This design was run with a modified .lib file in place of the original IHP SG13G2 PDK's. Gate delays, capacitances and power were changed (see the excerpt below), so these are not the results of the original IHP SG13G2. The PDK's .lef, .gds and wire RC files are unchanged.

**config.mk**
```make
export PLATFORM = ihp-sg13g2
export DESIGN_NAME = bcd_scan_counter
export DESIGN_NICKNAME = d
export VERILOG_FILES = /design/src/rtl/bcd_scan_pkg.sv /design/src/rtl/bcd_digit.sv /design/src/rtl/bcd_scan_counter.sv
export SDC_FILE = /design/constraint.sdc
export NUM_CORES = 1
export LEC_CHECK = 0
export ABC_CLOCK_PERIOD_IN_PS = 7100
export BUFFER_PORTS_ARGS = -buffer_cell sg13g2_buf_4
export CORE_MARGIN = 24
export CORE_UTILIZATION = 58
export DETAILED_ROUTE_END_ITERATION = 8
export GPL_ROUTABILITY_DRIVEN = 0
export LIB_FILES = /design/modified/sg13g2_stdcell_typ_1p20V_25C.lib
export PLACE_DENSITY_LB_ADDON = 0.15
export SYNTH_ARGS = -nofsm -noshare
export SYNTH_HDL_FRONTEND = slang
export SYNTH_SLANG_ARGS = --single-unit
```
**constraint.sdc**
```tcl
create_clock -name clk_50M -period 7.1 [get_ports clk_50M]
set_clock_uncertainty 0.05 [all_clocks]
set_input_delay 1.775 -clock clk_50M [delete_from_list [all_inputs] [get_ports clk_50M]]
set_output_delay 1.775 -clock clk_50M [all_outputs]
set_load 0.01 [all_outputs]
```
**src/rtl/bcd_scan_pkg.sv**
```systemverilog
// Shared constants and helpers for the multi-digit BCD scan counter:
// FSM state encodings, active-low 7-segment patterns and digit helpers.
package bcd_scan_pkg;

  // Run/stop FSM encoding
  localparam logic [0:0] IDLE = 1'b0;
  localparam logic [0:0] RUN  = 1'b1;

  // Largest legal BCD digit value
  localparam logic [3:0] BCD_MAX = 4'd9;

  // Active-low segment patterns, bit order {g,f,e,d,c,b,a}
  localparam logic [6:0] SEG_0     = 7'h40;
  localparam logic [6:0] SEG_1     = 7'h79;
  localparam logic [6:0] SEG_2     = 7'h24;
  localparam logic [6:0] SEG_3     = 7'h30;
  localparam logic [6:0] SEG_4     = 7'h19;
  localparam logic [6:0] SEG_5     = 7'h12;
  localparam logic [6:0] SEG_6     = 7'h02;
  localparam logic [6:0] SEG_7     = 7'h78;
  localparam logic [6:0] SEG_8     = 7'h00;
  localparam logic [6:0] SEG_9     = 7'h10;
  localparam logic [6:0] SEG_BLANK = 7'h7F;

  // Saturate out-of-range switch values to 9 so the count always holds BCD
  function automatic logic [3:0] clamp_bcd(input logic [3:0] d);
    return (d > BCD_MAX) ? BCD_MAX : d;
  endfunction

  // Decode one BCD digit to its active-low segment pattern; non-BCD blanks
  function automatic logic [6:0] seg_decode(input logic [3:0] d);
    logic [6:0] s;
    case (d)
      4'd0:    s = SEG_0;
      4'd1:    s = SEG_1;
      4'd2:    s = SEG_2;
      4'd3:    s = SEG_3;
      4'd4:    s = SEG_4;
      4'd5:    s = SEG_5;
      4'd6:    s = SEG_6;
      4'd7:    s = SEG_7;
      4'd8:    s = SEG_8;
      4'd9:    s = SEG_9;
      default: s = SEG_BLANK;
    endcase
    return s;
  endfunction

endpackage

```
**src/rtl/bcd_digit.sv**
```systemverilog
// One BCD decade: parallel load, up/down count on enable, and a
// carry/borrow output that enables the next decade in the ripple chain.
module bcd_digit
  import bcd_scan_pkg::*;
(
  input  logic       clk,
  input  logic       rst,
  input  logic       en,
  input  logic       ud,
  input  logic       load,
  input  logic [3:0] ld_val,
  output logic [3:0] q,
  output logic       co
);

  logic [3:0] q_q;
  logic [3:0] q_d;

  // Next digit value: load beats counting; counting wraps 9->0 up, 0->9 down
  always_comb begin
    q_d = q_q;
    if (load) begin
      q_d = ld_val;
    end else if (en) begin
      if (ud) begin
        q_d = (q_q == BCD_MAX) ? 4'd0 : q_q + 4'd1;
      end else begin
        q_d = (q_q == 4'd0) ? BCD_MAX : q_q - 4'd1;
      end
    end
  end

  // Carry (up) or borrow (down) fires only when this decade is about to wrap
  always_comb begin
    co = en & (ud ? (q_q == BCD_MAX) : (q_q == 4'd0));
  end

  // Digit register
  always_ff @(posedge clk or posedge rst) begin
    if (rst) begin
      q_q <= 4'd0;
    end else begin
      q_q <= q_d;
    end
  end

  assign q = q_q;

endmodule

```
**src/rtl/bcd_scan_counter.sv**
```systemverilog
// Multi-digit up/down BCD counter with run/stop control, digit-serial load,
// a rollover pulse, and a multiplexed common-anode 7-segment scanner.
module bcd_scan_counter
  import bcd_scan_pkg::*;
#(
  parameter int NDIG     = 8,
  parameter int CLK_HZ   = 50000000,
  parameter int COUNT_HZ = 1,
  parameter int SCAN_HZ  = 1000
) (
  input  logic                clk_50M,
  input  logic                reset,
  input  logic                start,
  input  logic                stop,
  input  logic                load,
  input  logic                ud,
  input  logic [3:0]          digit,
  output logic [4*NDIG-1:0]   count_bcd,
  output logic [NDIG-1:0]     anode,
  output logic [6:0]          seg,
  output logic                rollover,
  output logic                running
);

  localparam int TICK_DIV = CLK_HZ / COUNT_HZ;
  localparam int SCAN_DIV = CLK_HZ / SCAN_HZ;
  localparam int TW = (TICK_DIV > 1) ? $clog2(TICK_DIV) : 1;
  localparam int SW = (SCAN_DIV > 1) ? $clog2(SCAN_DIV) : 1;
  localparam int IW = (NDIG > 1) ? $clog2(NDIG) : 1;

  logic [0:0]      state_q,    state_d;
  logic            running_q,  running_d;
  logic            load_q,     load_d;
  logic            rollover_q, rollover_d;
  logic [TW-1:0]   presc_q,    presc_d;
  logic [SW-1:0]   sdiv_q,     sdiv_d;
  logic [IW-1:0]   idx_q,      idx_d;
  logic [NDIG-1:0] anode_q,    anode_d;
  logic [6:0]      seg_q,      seg_d;

  logic            tick;
  logic            load_edge;
  logic [3:0]      cur_digit;
  logic [NDIG-1:0] dig_en;
  logic [NDIG-1:0] dig_co;
  logic [3:0]      dig_q  [NDIG];
  logic [3:0]      dig_ld [NDIG];

  // Run/stop FSM: stop always wins, start only leaves IDLE
  always_comb begin
    state_d = state_q;
    if (stop) begin
      state_d = IDLE;
    end else if (start && (state_q == IDLE)) begin
      state_d = RUN;
    end
    running_d = (state_d == RUN);
  end

  // Count-rate prescaler: free-runs in RUN, parked at zero otherwise
  always_comb begin
    tick    = (state_q == RUN) && (presc_q == TW'(TICK_DIV - 1));
    presc_d = '0;
    if ((state_q == RUN) && (state_d == RUN)) begin
      presc_d = tick ? '0 : presc_q + TW'(1);
    end
  end

  // Load edge detect; a load edge suppresses a coincident tick
  always_comb begin
    load_d     = load;
    load_edge  = load & ~load_q;
    rollover_d = dig_co[NDIG-1];
  end

  // Decade chain: the shift load feeds each digit from its lower neighbour,
  // and the count enable ripples upward through carry/borrow outputs
  for (genvar i = 0; i < NDIG; i++) begin : g_dig
    if (i == 0) begin : g_lsd
      assign dig_en[i] = tick & ~load_edge;
      assign dig_ld[i] = clamp_bcd(digit);
    end else begin : g_upper
      assign dig_en[i] = dig_co[i-1];
      assign dig_ld[i] = dig_q[i-1];
    end

    bcd_digit u_digit (
      .clk    (clk_50M),
      .rst    (reset),
      .en     (dig_en[i]),
      .ud     (ud),
      .load   (load_edge),
      .ld_val (dig_ld[i]),
      .q      (dig_q[i]),
      .co     (dig_co[i])
    );

    assign count_bcd[4*i +: 4] = dig_q[i];
  end

  // Scan divider and digit index; index wraps NDIG-1 back to 0
  always_comb begin
    sdiv_d = sdiv_q + SW'(1);
    idx_d  = idx_q;
    if (sdiv_q == SW'(SCAN_DIV - 1)) begin
      sdiv_d = '0;
      idx_d  = (idx_q == IW'(NDIG - 1)) ? '0 : idx_q + IW'(1);
    end
  end

  // Select the digit under the current index and build the display outputs
  always_comb begin
    cur_digit = 4'd0;
    for (int i = 0; i < NDIG; i++) begin
      if (IW'(i) == idx_q) begin
        cur_digit = dig_q[i];
      end
    end
    anode_d = ~(NDIG'(1) << idx_q);
    seg_d   = seg_decode(cur_digit);
  end

  // All control, prescaler and display registers
  always_ff @(posedge clk_50M or posedge reset) begin
    if (reset) begin
      state_q    <= IDLE;
      running_q  <= 1'b0;
      load_q     <= 1'b0;
      rollover_q <= 1'b0;
      presc_q    <= '0;
      sdiv_q     <= '0;
      idx_q      <= '0;
      anode_q    <= '1;
      seg_q      <= SEG_BLANK;
    end else begin
      state_q    <= state_d;
      running_q  <= running_d;
      load_q     <= load_d;
      rollover_q <= rollover_d;
      presc_q    <= presc_d;
      sdiv_q     <= sdiv_d;
      idx_q      <= idx_d;
      anode_q    <= anode_d;
      seg_q      <= seg_d;
    end
  end

  assign anode    = anode_q;
  assign seg      = seg_q;
  assign rollover = rollover_q;
  assign running  = running_q;

endmodule

```
**ihp-sg13g2_excerpts/config.mk**
```make
# Excerpt of ihp-sg13g2/config.mk
# A value set with ?= is a default, which the design's own settings replace.
export DONT_USE_CELLS += \
sg13g2_lgcp_1 \
sg13g2_sighold \
sg13g2_slgcp_1 \
sg13g2_dfrbp_2
export IO_PLACER_V ?= Metal2
export IO_PLACER_H ?= Metal3
export CORE_MARGIN ?= 17.5
export PLACE_DENSITY ?= 0.65
export MIN_ROUTING_LAYER    ?= Metal2
export MAX_ROUTING_LAYER    ?= Metal5
```
**ihp-sg13g2_excerpts/tech.lef**
```lef
# Excerpt of ihp-sg13g2/lef/sg13g2_tech.lef
LAYER Metal1
  TYPE ROUTING ;
  DIRECTION HORIZONTAL ;
  PITCH 0.42 ;
  WIDTH 0.16 ;
END Metal1
LAYER Metal2
  TYPE ROUTING ;
  DIRECTION VERTICAL ;
  PITCH 0.48 ;
  WIDTH 0.20 ;
END Metal2
LAYER Metal3
  TYPE ROUTING ;
  DIRECTION HORIZONTAL ;
  PITCH 0.42 ;
  WIDTH 0.20 ;
END Metal3
LAYER Metal4
  TYPE ROUTING ;
  DIRECTION VERTICAL ;
  PITCH 0.48 ;
  WIDTH 0.20 ;
END Metal4
LAYER Metal5
  TYPE ROUTING ;
  DIRECTION HORIZONTAL ;
  PITCH 0.42 ;
  WIDTH 0.20 ;
END Metal5
# Excerpt of ihp-sg13g2/lef/sg13g2_stdcell.lef
SITE CoreSite
  CLASS CORE ;
  SIZE 0.48 BY 3.78 ;
END CoreSite
```
**ihp-sg13g2_excerpts/setRC.tcl**
```tcl
# Excerpt of ihp-sg13g2/setRC.tcl
# kohm/um and pF/um, for estimates until the routed wires are extracted.
set_layer_rc -layer Metal2 -resistance 2.53519E-03 -capacitance 1.69121E-04
set_layer_rc -layer Metal3 -resistance 1.54329E-03 -capacitance 1.82832E-04
set_layer_rc -layer Metal4 -resistance 6.31424E-04 -capacitance 1.66454E-04
set_layer_rc -layer Metal5 -resistance 6.84051E-04 -capacitance 8.57431E-05
set_wire_rc -signal -resistance 2.07259E-03 -capacitance 1.73072E-04
set_wire_rc -clock -resistance 2.48603E-03 -capacitance 1.44812E-04
```
**ihp-sg13g2_excerpts/modified/cells.lib**
```liberty
/* modified .lib: these are not the original PDK's values */
/* Excerpt of the modified library that the flow read. It holds, for a selection of cell families,
   the type with the most instances after synthesis of run 1. Some cells of the worst setup path
   after synthesis of run 1 are included. Some of that path's arcs have their delay table, with only
   the index points near the path's slews and loads. The other tables are samples, cut to their
   first index points. Everything else is left out. */
/* /design/modified/sg13g2_stdcell_typ_1p20V_25C.lib (modified) */
library (sg13g2_stdcell_typ_1p20V_25C) {
  delay_model : table_lookup;
  capacitive_load_unit (1,pf);
  leakage_power_unit : "1pW";
  time_unit : "1ns";
  voltage_unit : "1V";
  input_threshold_pct_fall : 50;
  input_threshold_pct_rise : 50;
  nom_voltage : 1.2;
  output_threshold_pct_fall : 50;
  output_threshold_pct_rise : 50;
  slew_lower_threshold_pct_fall : 20;
  slew_lower_threshold_pct_rise : 20;
  slew_upper_threshold_pct_fall : 80;
  slew_upper_threshold_pct_rise : 80;
  power_lut_template (POWER_7x7ds1) {
    variable_1 : input_transition_time;
    variable_2 : total_output_net_capacitance;
  }
  lu_table_template (TIMING_DELAY_7x7ds1) {
    variable_1 : input_net_transition;
    variable_2 : total_output_net_capacitance;
  }
  power_lut_template (passive_POWER_7x1ds1) {
    variable_1 : input_transition_time;
  }
  cell (sg13g2_a21oi_1) {
    area : 9.072;
    cell_leakage_power : 101.885;
    pin (Y) {
      direction : "output";
      function : "!((A1*A2)+B1)";
      max_capacitance : 0.3;
      timing () {
        related_pin : "A1";
        timing_sense : negative_unate;
        timing_type : combinational;
        cell_rise (TIMING_DELAY_7x7ds1) {
          index_1 ("0.0186, 0.0966, 0.174");
          index_2 ("0.001, 0.0234, 0.039");
          values ( \
            "0.0516012, 0.196573, 0.29561", \
            "0.0799126, 0.232278, 0.331781", \
            "0.0954103, 0.262297, 0.363066" \
          );
        }
      }
    }
    pin (A1) {
      direction : "input";
      capacitance : 0.00313448;
    }
    pin (A2) {
      direction : "input";
      capacitance : 0.00317147;
    }
    pin (B1) {
      direction : "input";
      capacitance : 0.00299342;
    }
  }
  cell (sg13g2_and2_1) {
    area : 9.072;
    cell_leakage_power : 112.84;
    pin (X) {
      direction : "output";
      function : "(A*B)";
      max_capacitance : 0.3;
      timing () {
        related_pin : "A";
        timing_sense : positive_unate;
        timing_type : combinational;
        cell_rise (TIMING_DELAY_7x7ds1) {
          index_1 ("0.0186, 0.0966, 0.174");
          index_2 ("0.001, 0.0234");
          values ( \
            "0.12265, 0.249902", \
            "0.182201, 0.311253", \
            "0.22128, 0.351861" \
          );
        }
      }
    }
    pin (A) {
      direction : "input";
      capacitance : 0.00231373;
    }
    pin (B) {
      direction : "input";
      capacitance : 0.00230787;
    }
  }
  cell (sg13g2_buf_1) {
    area : 7.2576;
    cell_leakage_power : 67.2934;
    pin (X) {
      direction : "output";
      function : "A";
      max_capacitance : 0.3;
    }
    pin (A) {
      direction : "input";
      capacitance : 0.00226339;
    }
  }
  cell (sg13g2_buf_2) {
    area : 9.072;
    pin (X) {
      direction : "output";
      function : "A";
      max_capacitance : 0.6;
      timing () {
        related_pin : "A";
        timing_sense : positive_unate;
        timing_type : combinational;
        cell_rise (TIMING_DELAY_7x7ds1) {
          index_1 ("0.0186, 0.0966");
          index_2 ("0.001, 0.0468, 0.078");
          values ( \
            "0.0756922, 0.170373, 0.229455", \
            "0.126236, 0.222376, 0.281394" \
          );
        }
      }
    }
    pin (A) {
      direction : "input";
      capacitance : 0.00261926;
    }
  }
  cell (sg13g2_dfrbpq_1) {
    area : 48.9888;
    cell_leakage_power : 592.199;
    pin (Q) {
      direction : "output";
      function : "IQ";
      max_capacitance : 0.3;
      timing () {
        related_pin : "CLK";
        timing_sense : non_unate;
        timing_type : rising_edge;
        cell_rise (TIMING_DELAY_7x7ds1) {
          index_1 ("0.0186, 0.0966");
          index_2 ("0.001, 0.0234");
          values ( \
            "0.278235, 0.39437", \
            "0.345112, 0.46227" \
          );
        }
      }
    }
    pin (CLK) {
      direction : "input";
      capacitance : 0.00299125;
      internal_power () {
        rise_power (passive_POWER_7x1ds1) {
          index_1 ("0.0186, 0.0966");
          values ( \
            "0.0142504, 0.013752" \
          );
        }
      }
    }
    pin (D) {
      direction : "input";
      capacitance : 0.00153319;
    }
    pin (RESET_B) {
      direction : "input";
      capacitance : 0.00549359;
    }
    ff (IQ,IQN) {
      clear : "RESET_B'";
      clocked_on : "CLK";
      next_state : "D";
    }
  }
  cell (sg13g2_inv_1) {
    area : 5.4432;
    cell_leakage_power : 49.1425;
    pin (Y) {
      direction : "output";
      function : "!(A)";
      max_capacitance : 0.3;
      timing () {
        related_pin : "A";
        timing_sense : negative_unate;
        timing_type : combinational;
        cell_rise (TIMING_DELAY_7x7ds1) {
          index_1 ("0.0186, 0.0966, 0.174");
          index_2 ("0.001, 0.0234, 0.039");
          values ( \
            "0.0366052, 0.151116, 0.228084", \
            "0.0709035, 0.226735, 0.306769", \
            "0.0880376, 0.286633, 0.376002" \
          );
        }
      }
    }
    pin (A) {
      direction : "input";
      capacitance : 0.00309685;
    }
  }
  cell (sg13g2_mux2_1) {
    area : 18.144;
    cell_leakage_power : 278.363;
    pin (X) {
      direction : "output";
      function : "(!S*A0)+(S*A1)";
      max_capacitance : 0.3;
      timing () {
        related_pin : "A1";
        timing_sense : positive_unate;
        timing_type : combinational;
        cell_fall (TIMING_DELAY_7x7ds1) {
          index_1 ("0.0186, 0.0966, 0.174");
          index_2 ("0.001, 0.0234, 0.039");
          values ( \
            "0.188167, 0.33323, 0.406013", \
            "0.24963, 0.396608, 0.469769", \
            "0.296236, 0.447337, 0.521032" \
          );
        }
      }
      internal_power () {
        related_pin : "S";
        rise_power (POWER_7x7ds1) {
          index_1 ("0.0186, 0.0966");
          index_2 ("0.001, 0.0234, 0.039");
          values ( \
            "0.0100752, 0.0104977, 0.0105282", \
            "0.00997383, 0.0103749, 0.0104397" \
          );
        }
      }
    }
    pin (A0) {
      direction : "input";
      capacitance : 0.00250249;
    }
    pin (A1) {
      direction : "input";
      capacitance : 0.00259615;
    }
    pin (S) {
      direction : "input";
      capacitance : 0.00454528;
    }
  }
  cell (sg13g2_nand2_1) {
    area : 7.2576;
    cell_leakage_power : 87.7452;
    pin (Y) {
      direction : "output";
      function : "!(A*B)";
      max_capacitance : 0.3;
    }
    pin (A) {
      direction : "input";
      capacitance : 0.0026262;
    }
    pin (B) {
      direction : "input";
      capacitance : 0.00271009;
    }
  }
  cell (sg13g2_nand4_1) {
    area : 10.8864;
    pin (Y) {
      direction : "output";
      function : "!(A*B*C*D)";
      max_capacitance : 0.3;
      timing () {
        related_pin : "C";
        timing_sense : negative_unate;
        timing_type : combinational;
        cell_fall (TIMING_DELAY_7x7ds1) {
          index_1 ("0.0186, 0.0966");
          index_2 ("0.001, 0.0234");
          values ( \
            "0.0886925, 0.287968", \
            "0.117421, 0.321554" \
          );
        }
      }
    }
    pin (A) {
      direction : "input";
      capacitance : 0.00261264;
    }
    pin (B) {
      direction : "input";
      capacitance : 0.00273941;
    }
    pin (C) {
      direction : "input";
      capacitance : 0.00275645;
    }
    pin (D) {
      direction : "input";
      capacitance : 0.0027294;
    }
  }
  cell (sg13g2_nor2_1) {
    area : 7.2576;
    cell_leakage_power : 82.9235;
    pin (Y) {
      direction : "output";
      function : "!(A+B)";
      max_capacitance : 0.3;
    }
    pin (A) {
      direction : "input";
      capacitance : 0.00374004;
    }
    pin (B) {
      direction : "input";
      capacitance : 0.00359044;
    }
  }
  cell (sg13g2_nor4_2) {
    area : 21.7728;
    pin (Y) {
      direction : "output";
      function : "!(A+B+C+D)";
      max_capacitance : 0.6;
      timing () {
        related_pin : "C";
        timing_sense : negative_unate;
        timing_type : combinational;
        cell_rise (TIMING_DELAY_7x7ds1) {
          index_1 ("0.174, 0.3294, 0.6408");
          index_2 ("0.001, 0.0468, 0.078");
          values ( \
            "0.220214, 0.700421, 1.01162", \
            "0.258564, 0.7831, 1.09722", \
            "0.309354, 0.93276, 1.26522" \
          );
        }
      }
    }
    pin (A) {
      direction : "input";
      capacitance : 0.00708342;
    }
    pin (B) {
      direction : "input";
      capacitance : 0.00703211;
    }
    pin (C) {
      direction : "input";
      capacitance : 0.00697663;
    }
    pin (D) {
      direction : "input";
      capacitance : 0.00680678;
    }
  }
  cell (sg13g2_o21ai_1) {
    area : 9.072;
    cell_leakage_power : 86.1152;
    pin (Y) {
      direction : "output";
      function : "!((A1+A2)*B1)";
      max_capacitance : 0.3;
      timing () {
        related_pin : "A1";
        timing_sense : negative_unate;
        timing_type : combinational;
        cell_rise (TIMING_DELAY_7x7ds1) {
          index_1 ("0.0186, 0.0966, 0.174");
          index_2 ("0.001, 0.0234");
          values ( \
            "0.0802098, 0.268352", \
            "0.114418, 0.307238", \
            "0.136661, 0.340518" \
          );
        }
      }
    }
    pin (A1) {
      direction : "input";
      capacitance : 0.00431558;
    }
    pin (A2) {
      direction : "input";
      capacitance : 0.00427597;
    }
    pin (B1) {
      direction : "input";
      capacitance : 0.00410833;
    }
  }
  cell (sg13g2_or2_1) {
    area : 9.072;
    cell_leakage_power : 121.789;
    pin (X) {
      direction : "output";
      function : "(A+B)";
      max_capacitance : 0.3;
      timing () {
        related_pin : "A";
        timing_sense : positive_unate;
        timing_type : combinational;
        cell_rise (TIMING_DELAY_7x7ds1) {
          index_1 ("0.0186, 0.0966");
          index_2 ("0.001, 0.0234");
          values ( \
            "0.0992054, 0.21532", \
            "0.164614, 0.281649" \
          );
        }
      }
    }
    pin (A) {
      direction : "input";
      capacitance : 0.00301187;
    }
    pin (B) {
      direction : "input";
      capacitance : 0.00280249;
    }
  }
  cell (sg13g2_xnor2_1) {
    area : 14.5152;
    cell_leakage_power : 122.703;
    pin (Y) {
      direction : "output";
      function : "!(A^B)";
      max_capacitance : 0.3;
      timing () {
        related_pin : "A";
        timing_sense : non_unate;
        timing_type : combinational;
        cell_rise (TIMING_DELAY_7x7ds1) {
          index_1 ("0.0186, 0.0966, 0.174");
          index_2 ("0.001, 0.0234");
          values ( \
            "0.101177, 0.346732", \
            "0.152404, 0.406564", \
            "0.184228, 0.458243" \
          );
        }
      }
      internal_power () {
        related_pin : "B";
        rise_power (POWER_7x7ds1) {
          index_1 ("0.0186, 0.0966, 0.174");
          index_2 ("0.001, 0.0234, 0.039");
          values ( \
            "0.0081933, 0.00815925, 0.00797336", \
            "0.00784599, 0.00800837, 0.00796891", \
            "0.00785174, 0.00802273, 0.00796609" \
          );
        }
      }
    }
    pin (A) {
      direction : "input";
      capacitance : 0.00697102;
    }
    pin (B) {
      direction : "input";
      capacitance : 0.0063095;
    }
  }
}
```
Results with the modified .lib:
## The excerpt's cells in the synthesized netlist of run 1

Cells by type:

| cell | count | area of all instances (um^2) |
|---|---|---|
| dfrbpq_1 | 95 | 4653.9 |
| nor2_1 | 65 | 471.7 |
| buf_1 | 60 | 435.5 |
| o21ai_1 | 53 | 480.8 |
| nand2_1 | 53 | 384.7 |
| xnor2_1 | 46 | 667.7 |
| inv_1 | 43 | 234.1 |
| mux2_1 | 41 | 743.9 |
| a21oi_1 | 31 | 281.2 |
| and2_1 | 18 | 163.3 |
| or2_1 | 10 | 90.7 |
| nand4_1 | 9 | 98.0 |
| nor4_2 | 4 | 87.1 |
| buf_2 | 3 | 27.2 |
| types not in the excerpt (19) | 174 | 2008.0 |
| all cells | 705 | 10827.8 |

## Cell delays on the worst setup path before layout of run 1

No wires, ideal clock.

| launch | value |
|---|---|
| path kind | input -> register |
| input arrival | 1.7750 ns |

Arcs:

| cell | arc | transitions | input slew (ns) | fanout | load capacitance (pF) | cell delay (ns) |
|---|---|---|---|---|---|---|
| buf_2 | A->X | rise->rise | 0.0000 | 10 | 0.0290 | 0.1213 |
| and2_1 | A->X | rise->rise | 0.0931 | 3 | 0.0112 | 0.2383 |
| mux2_1 | A0->X | rise->rise | 0.1107 | 2 | 0.0055 | 0.2545 |
| nand4_1 | C->Y | rise->fall | 0.0914 | 2 | 0.0139 | 0.2327 |
| nor4_2 | C->Y | fall->rise | 0.2162 | 5 | 0.0232 | 0.4698 |
| mux2_1 | S->X | rise->fall | 0.4470 | 1 | 0.0026 | 0.4758 |
| mux2_1 | A1->X | fall->fall | 0.0744 | 1 | 0.0015 | 0.2357 |

| end of the path | value |
|---|---|
| data arrival time | 3.8029 ns |
| data required time | 6.8105 ns |
| path slack | 3.0076 ns |

Results with the modified .lib:
==> results.toml, run 1 <==
[logic_synthesis]
yosysWarnings = 1
syn-cell-area_um2 = 10800
synth_fp_nets = 715
ys_ff_latch = 95
synth.distinct_cells = 33
synth_cells = 705
ys_seq_area_share_pct = 43.0
synth.avg_cell_area_um2 = 15.4
synth_flop_cell = "dfrbpq_1"

[finish]
layout_common_cells = "dfrbpq_1 (95), buf_1 (71), nor2_1 (65), buf_4 (59)"
final_layout_size_suffix_gt1_share_pct = 10.4
fin_cells = 785
final_common_cell = "dfrbpq_1"
n_antenna_cell = 0
n_fill_cell = 895
layout.nets = 796
syn_to_final_growth_pct = 11.3

[global_routing]
grt_pass1_vias = 5173
grt-ovfl-total = 0
track_usage_pct = 8.33
grt_pass1_wl_mm = 33.2
antenna_found_initial = 0
grt_max_degree = 17

[route]
viasPerCell = 6.44
wl_mm = 20.3
wl_per_cell_um = 25.8
drc = 0
drt_iter0_drc = 356
vias = 5057
first_pass_iters = 4
drtAntennaViolNets = 0

[pwr]
p_sw_w = 0.000369
p_comb_share_pct = 21.8
vdd_drop_max_mv = 4.44
clockPowerShare_pct = 22.4
p_leak_nw = 326
seq_power_share_pct = 55.8
intPower_w = 0.00153
power_density_nw_per_um2 = 157
p_sw_share_pct = 19.5
power_w = 0.00190

[placement]
hpwl_mm = 15.8
placedCellCount = 767
pre_cts_slack_ns = 2.23
port_buffers = 58

[run]
cap_viol_max_count = 0

[sta]
whs_ns = 0.520
rsz0062_at_grt = "no"
hold_viol = 0
fin_ws_ns = 2.69
fmax_mhz = 227
finalSetupTns_ns = 0
drv_fanout = 1
setup_viol = 0
worst_pin_slew_ns = 0.629
slew_viol_final = 0
worst_slew_margin_rel_pct = 74.9
fin_crit_ns = 4.41
finalCritPeriodShare_pct = 62.1

[setup_path]
endpoint_kind = "flop"
cp-start-kind = "input port"
cp_max_fo = 8
cp.arrival_ns = 4.60
required_ns = 7.29
critPathKind = "input port to flop"

[clock_tree]
ctsResizeCount = 0
cts_hold_buf = 0
cts_sinks = 95
cts_tree = "done"
postCtsSetupBuffers = 0
clockRootBuffer = "buf_4"
cts_buffers = 17
clk_pin_slew_ns = 0.05
h-tree-depth = 4
clock_latency_ns = 0.48
cts_buffer_depth = 2

[outcome]
violations = "fanout limit"
outcome = "complete, but fails checks"

[floorplan]
fp.dieW_um = 185
die_area_um2 = 34100
nWellTaps = 0
core-area_um2 = 18000
fp.dieH_um = 185
initial_core_util_pct = 60.0
io_pins = 59
num_rows = 35

[hold_path]
hold_class = "flop to flop"
worst paths after layout:
kind	from	to	slack (ns)	cells after the start
max	ud	g_dig[7].u_digit.q[1]	2.69	9
min	idx_q[2]	anode[0]	0.52	1
max reg2reg	presc_q[0]	g_dig[7].u_digit.q[1]	3.31	6
min reg2reg	idx_q[2]	anode[0]	0.52	1
max in group asynchronous	reset	presc_q[2]	3.91	5
min in group asynchronous	reset	sdiv_q[7]	1.98	2
routing by layer:
layer	part of all wire (%)	routed length (µm)	GRT usage (%)
Metal5	0	0	0
Metal4	3.4	695	0
Metal3	45	9200	13.4
Metal2	51	10400	20.7
synthesized netlist by cell type, types with 2 or more instances:
library cell,n,share of area (%)
a21o_1,3,0.35
a221oi_1,9,1.2
or3_1,3,0.35
dfrbpq_1,95,43
nand3b_1,6,0.70
nor4_2,4,0.80
nor2b_1,11,0.92
nand3_1,35,2.9
nand2_1,53,3.6
mux2_1,41,6.9
nor3_1,28,2.3
o21ai_1,53,4.4
nor3_2,2,0.30
nand2b_1,15,1.3
and3_1,6,0.70
buf_1,60,4.0
nand4_1,9,0.90
mux4_1,3,1.1
buf_4,3,0.40
and2_1,18,1.5
and4_1,8,1.1
or2_1,10,0.84
nor4_1,7,0.70
a21oi_1,31,2.6
buf_2,3,0.25
inv_1,43,2.2
xor2_1,16,2.1
nor2_1,65,4.4
a22oi_1,15,1.5
xnor2_1,46,6.2
or4_1,2,0.27
cell type report:
| class | count | area, µm² | share of cell area, % |
|---|---|---|---|
| Clock inverter | 1 | 5.44 | 0.0452 |
| Sequential cell | 95 | 4650 | 38.6 |
| Multi-Input combinational cell | 500 | 5410 | 44.9 |
| Inverter | 43 | 234 | 1.94 |
| Clock buffer | 17 | 392 | 3.25 |
| Timing Repair Buffer | 129 | 1360 | 11.3 |
power groups by stage:
stage / clock network, W / logic [W] / registers [W]
global route: 0.000455 / 0.000449 / 0.00106
finish: 0.000426 / 0.000413 / 0.00106
detailed placement: 0 / 0.000412 / 0.00107
CTS: 0.000433 / 0.000413 / 0.00106
floorplan: 0 / 0.000269 / 0.00105
global placement: 0 / 0.000404 / 0.00107
sequential cells by signal (all words and copies together) (netlist names):
| register | count |
|---|---|
| presc_q | 26 |
| running | 1 |
| anode | 8 |
| rollover | 1 |
| sdiv_q | 16 |
| g_dig.u_digit.q | 32 |
| seg | 7 |
| idx_q | 3 |
| load_q | 1 |
critical path: stages:
cell and delay, ns:
buf_4 0.11, buf_1 0.22, buf_1 0.25, and2_1 0.30
mux2_1 0.30, nand4_1 0.28, nor4_2 0.59, mux2_1 0.52
mux2_1 0.24
cells by family (layout without fill, tap and decap cells):
| kind of cell | count (synthesis) | after routing | share of synthesized area [%] |
|---|---|---|---|
| and+or+nand+nor | 283 | 283 | 23.6 |
| AOI/OAI and AO/OA | 111 | 111 | 10.1 |
| buffers and inverters | 110 | 190 | 7.05 |
| DFF | 95 | 95 | 43.0 |
| xor gates and xnor gates | 62 | 62 | 8.31 |
| muxes | 44 | 44 | 7.93 |
through the flow:
step	instance area (µm²)	utilization (%)
6_report	12100	66.8
5_1_grt	12100	66.8
4_1_cts	12100	66.8
3_5_place_dp	11700	64.6
3_3_place_gp	11700	64.6
2_1_floorplan	10800	-
Power figures use the tool's default switching activity.
==> run 2, diff against run 1 <==
ABC_CLOCK_PERIOD_IN_PS = 3900   (was 7100)
CORE_UTILIZATION = 54   (was 58)
clock period = 3.9 ns   (was 7.1 ns; I/O delays follow)
Results with the modified .lib:
==> run 2 against run 1 <==
The flow still finishes with violations (fanout limit). Highest routed layer is now Metal5. Hold slack improved by 0.00056 ns. First-iteration DRC count fell by 23%. Critical path depth fell by 2. Largest power group unchanged. Setup slack got worse by 2.3 ns. Die area rose by 5.5%. Sequential power rose by 82%. Count of clock-buffer cells in the layout did not move. Non-clock buffer count rose by 9. Final area rose by 3.6%. Via count fell by 0.85%.
==> results.toml, run 2 (synthesis gave the netlist of run 1 again) <==
[placement]
port_buffers = 58
hpwl_mm = 15.8
dpl-instance-area_um2 = 11700
placedCellCount = 776
pre_cts_slack_ns = 0.107

[setup_path]
r2r-end = "g_dig[7].u_digit.q[1]"
r2r_slack_ns = 0.41
cp-start-kind = "flop"
r2r_start = "presc_q[0]"
critPathKind = "flop to flop"
crit_path_start = "presc_q[0]"
crit_buf_inv = 1
endpoint_kind = "flop"
crit_slowest_cell = "nor4_2"
cp_max_fo = 5
worstPathCellList = "and4_1, and4_1, nand4_1, buf_1, nor4_2, mux2_1, mux2_1"
crit_family = "simple AND/OR/NAND/NOR gates"
cp-endpoint = "g_dig[7].u_digit.q[1]"
cp_num_cells = 7
cp.arrival_ns = 3.64
worst_path_largest_cell_delay_ns = 0.63
required_ns = 4.05
rr_worst_depth = 7

[route]
viasPerCell = 6.31
wl_mm = 20.1
wl_per_cell_um = 25.3
drtAntennaViolNets = 0
drt_iter0_drc = 274
drc = 0
top_layer_used = "Metal5"
vias = 5014
wl_metal4_um = 340
wl_metal3_mm = 9.31
wl_metal2_mm = 10.5
first_pass_iters = 5

[clock_tree]
clockRootBuffer = "buf_8"
cts_buffers = 17
cts_hold_buf = 0
ctsResizeCount = 0
cts_buffer_depth = 2
cts_tree = "done"
h-tree-depth = 4
cts_sinks = 95
clk_pin_slew_ns = 0.04
clock_latency_ns = 0.43
postCtsSetupBuffers = 0

[finish]
final_common_cell = "dfrbpq_1"
syn_to_final_growth_pct = 15.3
largest_register_ffs = 32
final_layout_size_suffix_gt1_share_pct = 11.0
design_area_um2 = 12500
fin_cells = 794
layout.nets = 805
n_antenna_cell = 0
layout_common_cells = "dfrbpq_1 (95), buf_1 (76), nor2_1 (65), buf_4 (59)"

[floorplan]
io_pins = 59
nWellTaps = 0
core-area_um2 = 19300
die_area_um2 = 36000
initial_core_util_pct = 56.2
fp.dieH_um = 190
fp.dieW_um = 190
num_rows = 36

[pwr]
power_density_nw_per_um2 = 321
vdd_drop_max_mv = 3.90
p_leak_nw = 364

[global_routing]
grt_pass1_vias = 5095
grt_pass1_wl_mm = 32.4
track_usage_pct = 7.72
grt_max_degree = 17
grt-ovfl-total = 0
antenna_found_initial = 0

[sta]
worst_slew_margin_rel_pct = 75.0
fin_ws_ns = 0.408
finalCritPeriodShare_pct = 89.5
slew_viol_final = 0
drv_fanout = 1
rsz0062_at_grt = "no"
setup_viol = 0
finalSetupTns_ns = 0
fin_crit_ns = 3.49
worst_pin_slew_ns = 0.627
hold_viol = 0
fmax_mhz = 286

[outcome]
outcome = "complete, but fails checks"
violations = "fanout limit"

[run]
cap_viol_max_count = 0

[hold_path]
hold_class = "flop to flop"
-- run 2: changes by cell type in the layout (fill, tap and decap cells not counted) --
cell / before / now
buf_2: 0 / 3
buf_1: 71 / 76
inv_2: 0 / 1
buf_16: 0 / 16
buf_8: 16 / 1
inv_1: 44 / 43
-- run 2: report_power, final --
part	total, W	internal, W	switching [W]
Sequential	0.00193	0.00184	0.0000904
Combinational	0.000752	0.000424	0.000329
Clock	0.00133	0.00104	0.000292
-- run 2: cell type report --
cell class / instances / area [µm²]
clock buffer: 17 / 749
fill: 952 / 6780
multi-input combinational: 500 / 5410
clock inverter: 1 / 5.44
sequential: 95 / 4650
timing repair buffer: 138 / 1440
inverter: 43 / 236
-- run 2: metrics by stage --
stage | power [W] | hold WS (ns) | util (%)
2_1_floorplan | 0.00240 | 0.458 | -
3_3_place_gp | 0.00269 | 0.483 | 60.9
3_5_place_dp | 0.00270 | 0.494 | 60.9
4_1_cts | 0.00403 | 0.521 | 64.8
5_1_grt | 0.00415 | 0.545 | 64.8
6_report | 0.00401 | 0.520 | 64.8
-- run 2: how the worst min path moves through the flow --
stage | end | depth (start not counted) | from
after global routing | sdiv_q[3] | 1 | sdiv_q[3]
final | sdiv_q[3] | 1 | sdiv_q[3]
after CTS | sdiv_q[3] | 1 | sdiv_q[3]
after global placement | sdiv_q[3] | 1 | sdiv_q[3]
after floorplan | sdiv_q[3] | 1 | sdiv_q[3]
after detailed placement | sdiv_q[3] | 1 | sdiv_q[3]
-- run 2: per-layer routing --
layer   track usage [%]  vias up
Metal1                -     2643
Metal2             18.9     2277
Metal3             12.7       88
Metal4                0        6
Metal5                0        -
==> run 3, diff against run 2 <==
ABC_CLOCK_PERIOD_IN_PS = default   (was 3900)
CORE_UTILIZATION = 50   (was 54)
SKIP_CTS_REPAIR_TIMING = 1   (was default)
Results with the modified .lib:
==> run 3 against run 2 <==
The run still ends with fanout limit unresolved. Global-route usage down 0.31 points. Setup slack got worse by 0.15 ns. Register-to-register slack got worse by 0.15 ns. Sequential power is essentially flat. Clock power barely moved. Sequential cell count unchanged. Final area decreased by 0.19%. Maximum frequency decreased by 4.2%. Cell count shrank 0.25%. Die area up 5.9%. Combinational power rose by 1%. Count of clock-buffer cells in the layout did not move.
==> results.toml, run 3 (synthesis gave the netlist of run 1 again) <==
[route]
wl_mm = 20.5
wl_per_cell_um = 25.9
wl_metal3_mm = 9.63
wl_metal4_um = 530
wl_metal2_mm = 10.4
viasPerCell = 6.36
first_pass_iters = 5
drc = 0
vias = 5037
drt_iter0_drc = 300
drtAntennaViolNets = 0

[pwr]
vdd_drop_max_mv = 5.93
p_leak_nw = 439
power_density_nw_per_um2 = 323
power_w = 0.00403

[sta]
slew_viol_final = 0
finalSetupTns_ns = 0
finalCritPeriodShare_pct = 93.5
worst_pin_slew_ns = 0.610
hold_viol = 0
fmax_mhz = 274
rsz0062_at_grt = "no"
fin_crit_ns = 3.65
drv_fanout = 1
setup_viol = 0
worst_slew_margin_rel_pct = 75.7

[finish]
layout.nets = 803
n_antenna_cell = 0
final_common_cell = "dfrbpq_1"
design_area_um2 = 12500
layout_common_cells = "dfrbpq_1 (95), buf_1 (76), nor2_1 (65), buf_4 (58)"
final_layout_size_suffix_gt1_share_pct = 10.7
largest_register_ffs = 32
syn_to_final_growth_pct = 15.1

[setup_path]
r2r_start = "presc_q[0]"
worst_path_largest_cell_delay_ns = 0.53
r2r-end = "g_dig[6].u_digit.q[2]"
cp-start-kind = "flop"
crit_buf_inv = 1
r2r_slack_ns = 0.25
rr_worst_depth = 7
worstPathCellList = "and4_1, and4_1, nand4_1, buf_1, nor4_2, mux2_1, mux2_1"
crit_slowest_cell = "and4_1"
cp.arrival_ns = 3.78
critPathKind = "flop to flop"
required_ns = 4.04
crit_family = "simple AND/OR/NAND/NOR gates"
cp_max_fo = 7
endpoint_kind = "flop"

[floorplan]
num_rows = 38
initial_core_util_pct = 51.3
fp.dieW_um = 195
core-area_um2 = 21100
io_pins = 59
nWellTaps = 0
fp.dieH_um = 195
die_area_um2 = 38100

[global_routing]
grt_pass1_wl_mm = 33.1
track_usage_pct = 7.40
antenna_found_initial = 0
grt-ovfl-total = 0
grt_pass1_vias = 5134
grt_max_degree = 17

[clock_tree]
cts_buffer_depth = 2
cts_sinks = 95
clockRootBuffer = "buf_8"
h-tree-depth = 4
clock_latency_ns = 0.43
clk_pin_slew_ns = 0.04
cts_buffers = 17
cts_tree = "done"

[hold_path]
whs_path_depth = 1
whs_endpoint = "sdiv_q[3]"
min_from = "sdiv_q[3]"
hold_class = "flop to flop"

[placement]
hpwl_mm = 16.1
port_buffers = 58
dpl-instance-area_um2 = 11700

[outcome]
violations = "fanout limit"
outcome = "complete, but fails checks"

[run]
cap_viol_max_count = 0
==> run 3: cell count changes in the layout (fill, tap and decap cells not counted) <==
cell	before	now
buf_2	3	2
buf_4	59	58
==> run 3: power by group <==
part           internal [W]  total (W)  switching, W
sequential          0.00184    0.00193     0.0000872
clock               0.00104    0.00134      0.000298
combinational      0.000423   0.000762      0.000339
total               0.00330    0.00403      0.000724
==> run 3: how the worst max path moves through the flow <==
| stage | slack [ns] | startpoint | end | depth (start not counted) |
|---|---|---|---|---|
| finish | 0.25 | presc_q[0] | g_dig[6].u_digit.q[2] | 7 |
| global route | 0.001 | presc_q[0] | g_dig[6].u_digit.q[3] | 7 |
| CTS | 0.25 | presc_q[0] | g_dig[6].u_digit.q[2] | 7 |
| detailed placement | 0.07 | ud | g_dig[7].u_digit.q[3] | 9 |
| global placement | 0.13 | ud | g_dig[7].u_digit.q[1] | 9 |
| floorplan | 0.61 | ud | g_dig[7].u_digit.q[1] | 7 |
==> run 3: worst register-to-register path: cells and delay by family (launching register included) <==
| kind | cells | stage delay [ns] |
|---|---|---|
| buffers and inverters | 1 | 0.27 |
| flip-flops | 1 | 0.41 |
| multiplexers | 2 | 0.77 |
| AND/OR/NAND/NOR | 4 | 1.91 |
==> run 3: stage by stage <==
step           setup slack (ns)  util, %  hold slack [ns]  std cells
2_1_floorplan             0.608        -            0.458        705
3_3_place_gp              0.130     55.5            0.482        774
3_5_place_dp             0.0679     55.5            0.506        774
4_1_cts                   0.247     59.1            0.534        792
5_1_grt                 0.00143     59.1            0.550        792
6_report                  0.254     59.1            0.523        792
==> run 3: cell type report <==
cell class,instances,area (µm²)
clock buffer,17,749
fill,1107,8630
timing repair buffer,136,1410
clock inverter,1,5.44
inverter,43,236
sequential,95,4650
multi-input combinational,500,5410
==> run 3: layer usage <==
metal | vias up | share of wire [%] | track usage (%)
Metal2 | 2282 | 50 | 17.6
Metal1 | 2635 | - | -
Metal3 | 120 | 47 | 12.5
Metal4 | 0 | 2.6 | 0.0115
Metal5 | - | 0 | 0
